==> config.mk <==
export PLATFORM = ihp-sg13g2
export DESIGN_NAME = nmr_bstrm_sram_loader
export DESIGN_NICKNAME = d
export VERILOG_FILES = /design/src/rtl/nmr_bstrm_pkg.sv /design/src/rtl/nmr_bstrm_word_packer.sv /design/src/rtl/nmr_bstrm_sram_loader.sv
export SDC_FILE = /design/constraint.sdc
export NUM_CORES = 1
export LEC_CHECK = 0
export BUFFER_PORTS_ARGS = -buffer_cell sg13g2_buf_2
export CORE_MARGIN = 20
export CORE_UTILIZATION = 51
export DETAILED_ROUTE_END_ITERATION = 16
export GPL_ROUTABILITY_DRIVEN = 0
export GPL_TIMING_DRIVEN = 0
export PLACE_DENSITY = 0.84
export RECOVER_POWER = 100
export REMOVE_ABC_BUFFERS = 1
export SYNTH_ARGS = -nofsm -noshare
export SYNTH_HDL_FRONTEND = slang
export SYNTH_SLANG_ARGS = --single-unit
==> constraint.sdc <==
create_clock -name CLK -period 6.1 [get_ports CLK]
set_clock_uncertainty 0.2 [all_clocks]
set_input_delay 0.915 -clock CLK [delete_from_list [all_inputs] [get_ports CLK]]
set_output_delay 0.915 -clock CLK [all_outputs]
set_load 0.02 [all_outputs]
==> src/rtl/nmr_bstrm_pkg.sv <==
// nmr_bstrm_pkg: shared definitions for the NMR bitstream loader/arbiter slice.
//   - loader state encoding (legacy-compatible localparam constants)
//   - WORDS_PER_LINE: host words packed into one program-RAM line
//   - widths_ok(): parameter consistency check used at elaboration
package nmr_bstrm_pkg;

  localparam int unsigned DEF_WORD_WIDTH = 32;
  localparam int unsigned DEF_DAT_WIDTH  = 128;
  localparam int unsigned WORDS_PER_LINE = DEF_DAT_WIDTH / DEF_WORD_WIDTH;

  typedef logic [2:0] loader_state_t;

  localparam loader_state_t ST_IDLE    = 3'd0;
  localparam loader_state_t ST_LOAD    = 3'd1;
  localparam loader_state_t ST_WRITE   = 3'd2;
  localparam loader_state_t ST_READY   = 3'd3;
  localparam loader_state_t ST_START   = 3'd4;
  localparam loader_state_t ST_WAIT_LO = 3'd5;
  localparam loader_state_t ST_WAIT_HI = 3'd6;

  // Line width must hold exactly WORDS_PER_LINE words and be whole bytes.
  function automatic bit widths_ok(input int unsigned word_w, input int unsigned dat_w,
                                   input int unsigned byteen_w);
    return (dat_w == WORDS_PER_LINE * word_w) && (byteen_w * 8 == dat_w);
  endfunction

endpackage

==> src/rtl/nmr_bstrm_word_packer.sv <==
// nmr_bstrm_word_packer: packs host words into program-RAM lines.
// Ports:
//   clk, rst       clock, asynchronous active-high reset
//   word, accept   host word and its transfer qualifier
//   last           word closes the program (flushes a partial line)
//   line_complete  this accepted word finishes a line (combinational)
//   line           most recently completed line (registered, zero-filled)
module nmr_bstrm_word_packer
  import nmr_bstrm_pkg::*;
#(
  parameter int unsigned WORD_WIDTH = 32,
  parameter int unsigned DAT_WIDTH  = 128
) (
  input  logic                  clk,
  input  logic                  rst,
  input  logic [WORD_WIDTH-1:0] word,
  input  logic                  accept,
  input  logic                  last,
  output logic                  line_complete,
  output logic [DAT_WIDTH-1:0]  line
);

  localparam int unsigned CNT_W = (WORDS_PER_LINE > 1) ? $clog2(WORDS_PER_LINE) : 1;

  logic [CNT_W-1:0]     cnt_q;
  logic [DAT_WIDTH-1:0] pack_q;
  logic [DAT_WIDTH-1:0] pack_d;
  logic [DAT_WIDTH-1:0] line_q;

  always_comb begin
    line_complete = accept && (last || (cnt_q == CNT_W'(WORDS_PER_LINE - 1)));
    pack_d = pack_q;
    pack_d[cnt_q * WORD_WIDTH +: WORD_WIDTH] = word;
  end

  // pack_q is cleared at each line boundary, so unfilled fields of a partial
  // line come out as zero.
  always_ff @(posedge clk or posedge rst) begin
    if (rst) begin
      cnt_q  <= '0;
      pack_q <= '0;
      line_q <= '0;
    end else if (accept) begin
      if (line_complete) begin
        line_q <= pack_d;
        pack_q <= '0;
        cnt_q  <= '0;
      end else begin
        pack_q <= pack_d;
        cnt_q  <= cnt_q + CNT_W'(1);
      end
    end
  end

  assign line = line_q;

endmodule

==> src/rtl/nmr_bstrm_sram_loader.sv <==
// nmr_bstrm_sram_loader: loads a pulse program from the host into the program
// RAM (four words per line, from address 0) and launches the arbiter.
// Ports:
//   CLK, RST                      clock, asynchronous active-high reset
//   IN_DAT/IN_VALID/IN_LAST       host word stream, IN_READY back-pressure
//   GO                            run request (honoured only when loaded)
//   ARB_START, ARB_DONE           one-cycle launch pulse, arbiter done level
//   SRAM_*                        program-RAM write port
//   LINES                         lines in the loaded program
//   BUSY                          arbiter run in progress
//   ERR                           sticky program-overflow flag
module nmr_bstrm_sram_loader
  import nmr_bstrm_pkg::*;
#(
  parameter int unsigned WORD_WIDTH        = 32,
  parameter int unsigned SRAM_ADDR_WIDTH   = 8,
  parameter int unsigned SRAM_DAT_WIDTH    = 128,
  parameter int unsigned SRAM_BYTEEN_WIDTH = 16
) (
  input  logic                         CLK,
  input  logic                         RST,
  input  logic [WORD_WIDTH-1:0]        IN_DAT,
  input  logic                         IN_VALID,
  input  logic                         IN_LAST,
  output logic                         IN_READY,
  input  logic                         GO,
  output logic                         ARB_START,
  input  logic                         ARB_DONE,
  output logic [SRAM_ADDR_WIDTH-1:0]   SRAM_ADDR,
  output logic                         SRAM_CS,
  output logic                         SRAM_CLKEN,
  output logic                         SRAM_WR,
  output logic [SRAM_DAT_WIDTH-1:0]    SRAM_WR_DAT,
  output logic [SRAM_BYTEEN_WIDTH-1:0] SRAM_BYTEEN,
  output logic [SRAM_ADDR_WIDTH:0]     LINES,
  output logic                         BUSY,
  output logic                         ERR
);

  if (!widths_ok(WORD_WIDTH, SRAM_DAT_WIDTH, SRAM_BYTEEN_WIDTH)) begin : gen_width_check
    $error("nmr_bstrm_sram_loader: inconsistent WORD/DAT/BYTEEN widths");
  end

  loader_state_t              state_q, state_d;
  logic [SRAM_ADDR_WIDTH-1:0] addr_q, addr_d;
  logic [SRAM_ADDR_WIDTH:0]   lines_q, lines_d;
  logic                       err_q, err_d;
  logic                       last_q, last_d;
  logic                       ready_int;
  logic                       accept;
  logic                       line_complete;
  logic                       ram_full;

  // GO beats a simultaneous word in READY.
  assign ready_int = (state_q == ST_IDLE) || (state_q == ST_LOAD) ||
                     ((state_q == ST_READY) && !GO);
  assign IN_READY  = ready_int && !RST;
  assign accept    = IN_VALID && IN_READY;

  // Top LINES bit set means every address has been written once.
  assign ram_full = lines_q[SRAM_ADDR_WIDTH];

  nmr_bstrm_word_packer #(
    .WORD_WIDTH (WORD_WIDTH),
    .DAT_WIDTH  (SRAM_DAT_WIDTH)
  ) u_packer (
    .clk           (CLK),
    .rst           (RST),
    .word          (IN_DAT),
    .accept        (accept),
    .last          (IN_LAST),
    .line_complete (line_complete),
    .line          (SRAM_WR_DAT)
  );

  always_comb begin
    state_d = state_q;
    addr_d  = addr_q;
    lines_d = lines_q;
    err_d   = err_q;
    last_d  = last_q;
    unique case (state_q)
      ST_IDLE, ST_READY: begin
        if ((state_q == ST_READY) && GO) begin
          state_d = ST_START;
        end else if (accept) begin
          // New program: restart from address 0.
          addr_d  = '0;
          lines_d = '0;
          err_d   = 1'b0;
          last_d  = IN_LAST;
          state_d = line_complete ? ST_WRITE : ST_LOAD;
        end
      end
      ST_LOAD: begin
        if (line_complete) begin
          if (ram_full) begin
            // Overflow: drop the line, keep swallowing words until IN_LAST.
            err_d   = 1'b1;
            state_d = IN_LAST ? ST_READY : ST_LOAD;
          end else begin
            last_d  = IN_LAST;
            state_d = ST_WRITE;
          end
        end
      end
      ST_WRITE: begin
        addr_d  = addr_q + SRAM_ADDR_WIDTH'(1);
        lines_d = lines_q + (SRAM_ADDR_WIDTH + 1)'(1);
        state_d = last_q ? ST_READY : ST_LOAD;
      end
      ST_START: state_d = ST_WAIT_LO;
      // Wait for DONE to drop first; the arbiter idles with DONE high.
      ST_WAIT_LO: if (!ARB_DONE) state_d = ST_WAIT_HI;
      ST_WAIT_HI: if (ARB_DONE) state_d = ST_READY;
      default: state_d = ST_IDLE;
    endcase
  end

  always_ff @(posedge CLK or posedge RST) begin
    if (RST) begin
      state_q <= ST_IDLE;
      addr_q  <= '0;
      lines_q <= '0;
      err_q   <= 1'b0;
      last_q  <= 1'b0;
    end else begin
      state_q <= state_d;
      addr_q  <= addr_d;
      lines_q <= lines_d;
      err_q   <= err_d;
      last_q  <= last_d;
    end
  end

  assign SRAM_CS     = (state_q == ST_WRITE);
  assign SRAM_CLKEN  = (state_q == ST_WRITE);
  assign SRAM_WR     = (state_q == ST_WRITE);
  assign SRAM_ADDR   = addr_q;
  assign SRAM_BYTEEN = '1;
  assign LINES       = lines_q;
  assign ERR         = err_q;
  assign ARB_START   = (state_q == ST_START);
  assign BUSY        = (state_q == ST_START) || (state_q == ST_WAIT_LO) ||
                       (state_q == ST_WAIT_HI);

endmodule

-- Word-level counts from Yosys, hierarchy flattened
Cells that the tools add are included.
- register bits after elaboration: 280
- input bits: 38
- output and inout bits: 168
- word-level logic and storage cells: 79
- add/sub/neg operators: 4
- equality and inequality tests: 15
- shift operators: 2
- muxes and demuxes: 29
- reduce and logical (&&, ||, !) cells: 21
- operator list (kind ; count):
    $bwmux W128 ; 1
    $mux W128 ; 1
    $shift A32 B34 Y128 const A ; 1
    $shiftx A32 B34 Y128 ; 1
    $neg A7 Y34 ; 1
    $mux W9 ; 2
    $pmux W3 S6 ; 1
    $pmux W9 S2 ; 1
    $mux W8 ; 2
    $pmux W8 S2 ; 1
    $mux W3 ; 5
    $ne A2 B2 Y1 const B ; 6
    $mux W2 ; 5
    $reduce_and A5 Y1 ; 2
    $add A9 B1 Y9 const B ; 1
    $eq A3 B3 Y1 const B ; 3
    $add A8 B1 Y8 const B ; 1
    $mux W1 ; 8
    $eq A3 B2 Y1 const B ; 2
    $logic_and A1 B1 Y1 ; 5
    $logic_or A1 B1 Y1 ; 5
    $pmux W1 S2 ; 2
    $reduce_and A4 Y1 ; 1
    $reduce_bool A2 Y1 ; 2
    other kinds (10) ; 11

-- Longest topological paths before layout
Gate-level depths: netlist of run 1.
- depth after elaboration: 10
- gate-level depth with buffers: 8
- depth with buffers taken out: 5

-- Modules after synthesis
Synthesis of run 1 repeated with hierarchy kept, for this count alone.
- cells, all modules: 1084
- area total of the unflattened synthesis: 23452.9 um2
- by module, submodules not included (module ; instances ; cells each ; area each (um2) ; seq. area each (um2)):
    nmr_bstrm_word_packer ; 1 ; 917 ; 21019.8 ; 12639.1
    nmr_bstrm_sram_loader ; 1 ; 167 ; 2433.1 ; 1077.8

-- Least setup slack after synthesis of run 1
No wires, ideal clock.
- kind: input-to-reg
- start point: input port RST
- end point: register state_q[0]
- library setup time: 128 ps
- arrival time: 6063 ps
- required time: 5772 ps
- path slack: -290 ps
- stages: 5
- path buffers: 0
- cells stage by stage: inv_1 a221oi_1 a221oi_1 inv_1 o21ai_1
- cells in the longest elaborated chain, start to end: 8
- elaborated cells between the ends (all ways): 11
- classes of those cells: eq/ne (2); mux (4); reduce/logical (5)
- ends and longest elaborated chain (what ; RTL line ; text):
    from (decl) ; nmr_bstrm_sram_loader.sv:21 ; input logic RST,
    $logic_not A1 Y1 (no line) (*) ; -- ;
    $logic_and A1 B1 Y1 (*) ; nmr_bstrm_sram_loader.sv:57 ; assign IN_READY = ready_int && !RST;
    $logic_and A1 B1 Y1 (*) ; nmr_bstrm_sram_loader.sv:58 ; assign accept = IN_VALID && IN_READY;
    $logic_and A1 B1 Y1 ; nmr_bstrm_word_packer.sv:31 ; line_complete = accept && (last || (cnt_q == CNT_W'(WORDS_PER_LINE - 1)));
    $mux W2 ; nmr_bstrm_sram_loader.sv:92 ; state_d = line_complete ? ST_WRITE : ST_LOAD;
    $mux W3 ; nmr_bstrm_sram_loader.sv:86 ; end else if (accept) begin
    $mux W3 ; nmr_bstrm_sram_loader.sv:84 ; if ((state_q == ST_READY) && GO) begin
    $pmux W3 S6 ; nmr_bstrm_sram_loader.sv:82 ; unique case (state_q)
    to (signal assigned) ; nmr_bstrm_sram_loader.sv:128 ; state_q <= state_d;
    to (decl) ; nmr_bstrm_sram_loader.sv:44 ; loader_state_t state_q, state_d;
Every way passes the cells marked *; elsewhere a longest branch is shown, timed or not. The select of a mux whose other input is x is not followed.
A chain may end at the register's enable or synchronous reset.

-- Final worst setup path of run 1
- start point: input port RST
- end point: register u_packer.pack_q[34]
- cells in the longest elaborated chain, start to end: 5
- ends and longest elaborated chain (what ; RTL line ; text):
    $logic_not A1 Y1 (no line) (*) ; -- ;
    $logic_and A1 B1 Y1 (*) ; nmr_bstrm_sram_loader.sv:57 ;
    $logic_and A1 B1 Y1 (*) ; nmr_bstrm_sram_loader.sv:58 ;
    $logic_and A1 B1 Y1 ; nmr_bstrm_word_packer.sv:31 ;
    $mux W128 ; nmr_bstrm_word_packer.sv:44 ; if (line_complete) begin
    to (signal assigned) ; nmr_bstrm_word_packer.sv:49 ; pack_q <= pack_d;
    to (decl) ; nmr_bstrm_word_packer.sv:26 ; logic [DAT_WIDTH-1:0] pack_q;
Every way passes the cells marked *; elsewhere a longest branch is shown, timed or not.

==> flow_metrics.tcl, run 1 <==
set metrics [dict create \
    timing.final.ws_setup_ns 3.33 \
    core-area_sq_um 44000 \
    path_max_fanout 8 \
    areaGrowthSynthToFinish_pct 15.2 \
    drt_pass1_iterations 4 \
    ios 206 \
    p_leak_nw 1260 \
    period_needed_ns 2.77 \
    finalSetupViolations 0 \
    vias_per_cell 6.48 \
    cts_buffers 44 \
    clk_latency_ns 0.31 \
    critPathArrivalTime_ns 2.72 \
    status "complete, no violations" \
    ys_types 36 \
    antenna_cells 0 \
    fin_nets 1638 \
    grt_pass1_vias 10400 \
    fillers 2265 \
    antenna_found_initial 0 \
    avgSynthCellArea_sq_um 17.9 \
    netlist_instances 1280 \
    pwr_density_cell_nw_per_um2 247 \
    syn_area_sq_um 23000 \
    ctsResizeCount 0 \
    critPathTopFamily "simple AND/OR/NAND/NOR gates" \
    clkTransAtPathRegs_ns 0.03 \
    wire_per_inst_um 32.7 \
    overflow 0 \
    path_buf_inv 4 \
    path_cells "buf_1 > nand2b_1 > nor2_1 > nand2_1 > or3_2 > buf_1 > buf_1 > buf_1 > o21ai_1" \
    regArea_sq_um 13700 \
    initial_core_util_pct 52.2 \
    drv_cap 0 \
    tns_ns 0 \
    route.metal3.wl_um 23500 \
    multi_input_area_sq_um 7240 \
    vdd_ir_drop_max_uv 4730 \
    final.period_utilization_pct 45.4 \
    cpPeakStageDelay_ns 0.27 \
    cts_max_path_buffers 3 \
    cts-hold-fix-buffers 0 \
    critPathRequiredTime_ns 6.06 \
    ys_seq_elements 280 \
    worst_path_max_delay_cell "buf_1" \
    dp_slack_ns 3.22 \
    grt_usage_pct 10.7 \
    design_area_sq_um 26400 \
    wirelength_um 52500 \
    cts_max_level 3 \
    drt_iter0_drc 682 \
    nWellTaps 0 \
    finalMaxSlewViolations 0 \
    dieWidth_um 252 \
    drcViolationCount 0 \
    finalHoldViolations 0 \
    layout-drive-gt1-share_pct 5.36 \
    wl_metal2_um 26900 \
    cts_tree "done" \
    r2r_slack_ns 3.47 \
    core.rowCount 55 \
    postCtsSetupRepairBufs 0 \
    ys_seq_area_share_pct 59.8 \
    cts-root-buf "buf_8" \
    metal4_length_um 2050 \
    slew-limit-headroom_pct 84.8 \
    grt_pass1_wl_um 79300 \
    hold_class "reg -> reg" \
    synthFlopType "dfrbpq_1" \
    yosysWarnings 1 \
    worstMarginPinSlew_ns 0.381 \
    grt_max_degree 9 \
    postRouteAntennaNets 0 \
    die-area_sq_um 63600 \
    critPathLaunchType "primary input" \
    postPlaceCellArea_sq_um 24700 \
    crit_type "in -> reg" \
    fmax_mhz 361 \
    die_h_um 252 \
    io_buffer_count 189 \
    drv_fanout 0 \
    num_vias 10400 \
    rsz0062_at_grt "false" \
    cts_num_sinks 280 \
    crit_top_cell "buf_1" \
    cp-end-kind "flop" \
    dp_hpwl_um 39700 \
]
-- layer usage --
layer   GRT usage (%)  share of wire (%)  up-vias
Metal1              -                  -     5095
Metal2           26.5                 51     4975
Metal3           16.8                 45      316
Metal4          0.583                3.9        2
Metal5              0              0.067        -
-- Yosys cell counts (7+ instances only) --
master	n	area (sq um)
a21oi_1	114	1030
a22oi_1	65	705
and2_1	34	308
buf_1	46	334
buf_2	34	308
buf_4	12	174
buf_8	19	448
dfrbpq_1	280	13700
inv_1	104	566
mux2_1	33	599
nand2_1	175	1270
nand2b_1	10	90.7
nor2_1	52	377
nor2b_1	66	599
o21ai_1	181	1640
or3_1	7	88.9
-- worst register-to-register path: cells and delay by family, from the launching register on --
kind	cells	stage delay, ns
buffers and inverters	6	1.33
DFF	1	0.26
and+or+nand+nor	2	0.53
AOI/OAI and AO/OA	1	0.19
-- worst paths after layout --
path | from | end | cells after the start
hold reg to reg | u_packer.pack_q[96]$_DFFE_PP0P_ | u_packer.pack_q[96]$_DFFE_PP0P_ | 1
hold / removal | u_packer.pack_q[96]$_DFFE_PP0P_ | u_packer.pack_q[96]$_DFFE_PP0P_ | 1
max in group asynchronous | RST | u_packer.pack_q[41]$_DFFE_PP0P_ | 6
setup reg to reg | u_packer.cnt_q[1]$_DFFE_PP0P_ | u_packer.pack_q[88]$_DFFE_PP0P_ | 9
setup / recovery | RST | u_packer.pack_q[34]$_DFFE_PP0P_ | 9
min in group asynchronous | RST | u_packer.pack_q[99]$_DFFE_PP0P_ | 3
-- stage by stage --
stage / total power (W) / hold slack (ns) / cells / utilization (%)
floorplan: 0.00437 / 0.0545 / 1181 / -
CTS: 0.00660 / 0.0732 / 1603 / 60.8
global route: 0.00679 / 0.0760 / 1603 / 60.1
detailed placement: 0.00499 / 0.0648 / 1554 / 56.1
finish: 0.00652 / 0.0697 / 1603 / 60.1
global placement: 0.00494 / 0.0636 / 1370 / 53.1
-- flip-flops by register name, indices dropped and copies added, names as in the netlist --
name             count
last_q               1
LINES                9
u_packer.cnt_q       2
u_packer.line      128
SRAM_ADDR            8
u_packer.pack_q    128
ERR                  1
state_q              3
-- report_power, final --
group	internal, W	switching [W]
Clock	0.00106	0.000547
Combinational	0.000472	0.000963
Sequential	0.00329	0.000195
Total	0.00482	0.00171
-- logic make-up after synthesis --
group	count (synthesis)	share of synthesized area (%)
compound gates	366	15.1
xor+xnor	6	0.379
buf+inv	218	8.57
flops	280	59.8
mux	34	2.70
other cells	1	0.0316
simple gates	375	13.5
-- cell type report --
cell class,instances,share of cell area [%]
tie cells,16,0.439
multi-input cells,781,27.4
flip-flops and latches,280,51.9
clock buffers,49,7.67
inverters,104,2.14
repair buffers,373,10.5
-- cell usage in the layout, fill, tap and decap left out, types with 7 or more instances in the layout --
| cell type | synthesis | layout |
|---|---|---|
| and2_1 | 34 | 34 |
| buf_8 | 19 | 9 |
| mux2_1 | 33 | 33 |
| buf_2 | 34 | 33 |
| a22oi_1 | 65 | 65 |
| buf_16 | 3 | 40 |
| buf_1 | 46 | 340 |
| nor2b_1 | 66 | 67 |
| a21oi_1 | 114 | 114 |
| or3_1 | 7 | 7 |
| nor2_1 | 52 | 54 |
| nand2_1 | 175 | 176 |
| tiehi | 1 | 16 |
| inv_1 | 104 | 104 |
| nand2b_1 | 10 | 11 |
| dfrbpq_1 | 280 | 280 |
| o21ai_1 | 181 | 181 |
No activity file was read; power rests on OpenSTA's default activity.
==> run 2: changes to the inputs <==
Settings changed: CORE_UTILIZATION 51 to 57, PLACE_DENSITY 0.84 to 0.88.
Clock period 6.1 ns to 2.6 ns, I/O delays scaled along.
==> run 2 against run 1 <==
Sequential power grew 140%; cell count about the same; die area shrank 8.9%; power up 130%; via count rose by 0.90%; wire length down 0.36%; count of clock-buffer cells in the layout is the same; combinational power rose by 140%; register-to-register slack worse by 3.3 ns; critical endpoint is now u_packer.pack_q[9]$_DFFE_PP0P_; largest cell class unchanged; largest power group unchanged.
==> flow_metrics.tcl, run 2 (synthesis gave the netlist of run 1 again) <==
set metrics [dict create \
    core-area_sq_um 39300 \
    cts_max_level 3 \
    mostFrequentLayoutCells "buf_1, dfrbpq_1, o21ai_1" \
    cts_tree "done" \
    drt_iter0_drc 764 \
    wirelength_um 52300 \
    pwr_density_cell_nw_per_um2 578 \
    multi_input_area_sq_um 7250 \
    final_common_cell "buf_1" \
    cts-root-buf "buf_8" \
    p_leak_nw 987 \
    initial_core_util_pct 58.3 \
    clkTransAtPathRegs_ns 0.03 \
    slew-limit-headroom_pct 84.6 \
    layout-drive-gt1-share_pct 5.74 \
    vdd_ir_drop_max_uv 7930 \
    io_buffer_count 189 \
    areaGrowthSynthToFinish_pct 15.2 \
    grt_pass1_wl_um 79900 \
    fin_hold_ws_ns 0.0700 \
    cts_buffers 44 \
    r2r_slack_ns 0.14 \
    vias_per_cell 6.54 \
    postPlaceCellArea_sq_um 24700 \
    path_max_fanout 8 \
    path_cells "nor2_1 > buf_1 > buf_1 > buf_1 > and4_1 > buf_1 > buf_1 > buf_1 > a22oi_1 > inv_1" \
    worstMarginPinSlew_ns 0.386 \
    drv_cap 0 \
    drcViolationCount 0 \
    postRouteAntennaNets 0 \
    cts-hold-fix-buffers 0 \
    fillers 1815 \
    r2r-start "u_packer.cnt_q[0]$_DFFE_PP0P_" \
    overflow 0 \
    crit_type "reg -> reg" \
    regArea_sq_um 13700 \
    hold_start "u_packer.pack_q[122]$_DFFE_PP0P_" \
    worst_path_max_delay_cell "buf_1" \
    grt_max_degree 9 \
    hold_class "reg -> reg" \
    crit_top_cell "buf_1" \
    grt_usage_pct 11.8 \
    drt_pass1_iterations 4 \
    finalMaxSlewViolations 0 \
    period_needed_ns 2.46 \
    finalHoldViolations 0 \
    die-area_sq_um 57900 \
    cts_max_path_buffers 3 \
    cpPeakStageDelay_ns 0.30 \
    fin_nets 1637 \
    ios 206 \
    dieWidth_um 241 \
    fmax_mhz 407 \
    min_path_cells 1 \
    design_area_sq_um 26400 \
    num_vias 10500 \
    grt_pass1_vias 10700 \
    crit_cells 10 \
    die_h_um 241 \
    core.rowCount 52 \
    status "complete, no violations" \
    dp_hpwl_um 38600 \
    reg2regPathDepth 10 \
    drv_fanout 0 \
    cp-end-kind "flop" \
    nWellTaps 0 \
    critPathLaunchType "flop" \
    critPathTopFamily "buffers and inverters" \
    final.period_utilization_pct 94.4 \
    finalSetupViolations 0 \
    clk_latency_ns 0.30 \
    antenna_cells 0 \
    worstHoldEndpoint "u_packer.pack_q[122]$_DFFE_PP0P_" \
    path_buf_inv 7 \
    critPathRequiredTime_ns 2.58 \
    rsz0062_at_grt "false" \
    r2r_end "u_packer.pack_q[9]$_DFFE_PP0P_" \
    cts_num_sinks 280 \
    critPathArrivalTime_ns 2.43 \
    wire_per_inst_um 32.6 \
    antenna_found_initial 0 \
]
-- run 2: cell types whose count changed in the layout (fill, tap and decap cells not counted) --
cell / previous run / this run
nor2b_2: 0 / 1
nand2b_1: 11 / 10
buf_2: 33 / 37
nor2b_1: 67 / 66
nand2b_2: 0 / 1
buf_1: 340 / 335
-- run 2: metrics by stage --
| stage | utilization [%] | power, W | std cells | TNS [ns] | worst slack [ns] |
|---|---|---|---|---|---|
| 2_1_floorplan | - | 0.0103 | 1181 | -1259.07 | -3.27 |
| 3_3_place_gp | 59.4 | 0.0115 | 1370 | -2224.79 | -5.56 |
| 3_5_place_dp | 62.8 | 0.0117 | 1553 | 0 | 0.152 |
| 4_1_cts | 67.9 | 0.0155 | 1602 | 0 | 0.141 |
| 5_1_grt | 67.2 | 0.0159 | 1602 | 0 | 0.0275 |
| 6_report | 67.2 | 0.0153 | 1602 | 0 | 0.144 |
-- run 2: what timing repair did --
item	4_1_cts	5_1_grt
setup buffers	0	0
resized for setup	0	1
endpoints found under the setup margin	0	1
-- run 2: per-layer routing --
layer   vias to the layer above  part of all wire, %  wire (um)  GRT usage [%]
Metal2                     5027                   50      26300           29.5
Metal1                     5092                    -          -              -
Metal3                      360                   45      23500           18.5
Metal4                        2                  4.6       2410          0.450
Metal5                        -                0.013          7              0
-- run 2: worst max path at each step --
stage                                  start                              to  slack (ns)
5_1_grt        u_packer.cnt_q[0]$_DFFE_PP0P_  u_packer.pack_q[9]$_DFFE_PP0P_        0.03
2_1_floorplan                            RST          state_q[0]$_DFFE_PP0P_       -3.27
3_3_place_gp                             RST    u_packer.line[4]$_DFFE_PP0P_       -5.56
6_report       u_packer.cnt_q[0]$_DFFE_PP0P_  u_packer.pack_q[9]$_DFFE_PP0P_        0.14
4_1_cts        u_packer.cnt_q[0]$_DFFE_PP0P_  u_packer.pack_q[7]$_DFFE_PP0P_        0.14
3_5_place_dp                              GO  u_packer.line[101]$_DFFE_PP0P_        0.15
-- run 2: final cells by class --
class                   count  area share, %
clock buffers              49           7.66
inverters                 104           2.14
multi-input cells         781           27.4
flip-flops and latches    280           51.9
tie cells                  16          0.439
repair buffers            372           10.5
-- run 2: power breakdown --
group	switching [W]	total, W	internal [W]
logic	0.00227	0.00338	0.00111
clock network	0.00126	0.00374	0.00248
registers	0.000464	0.00818	0.00771
total	0.00400	0.0153	0.0113
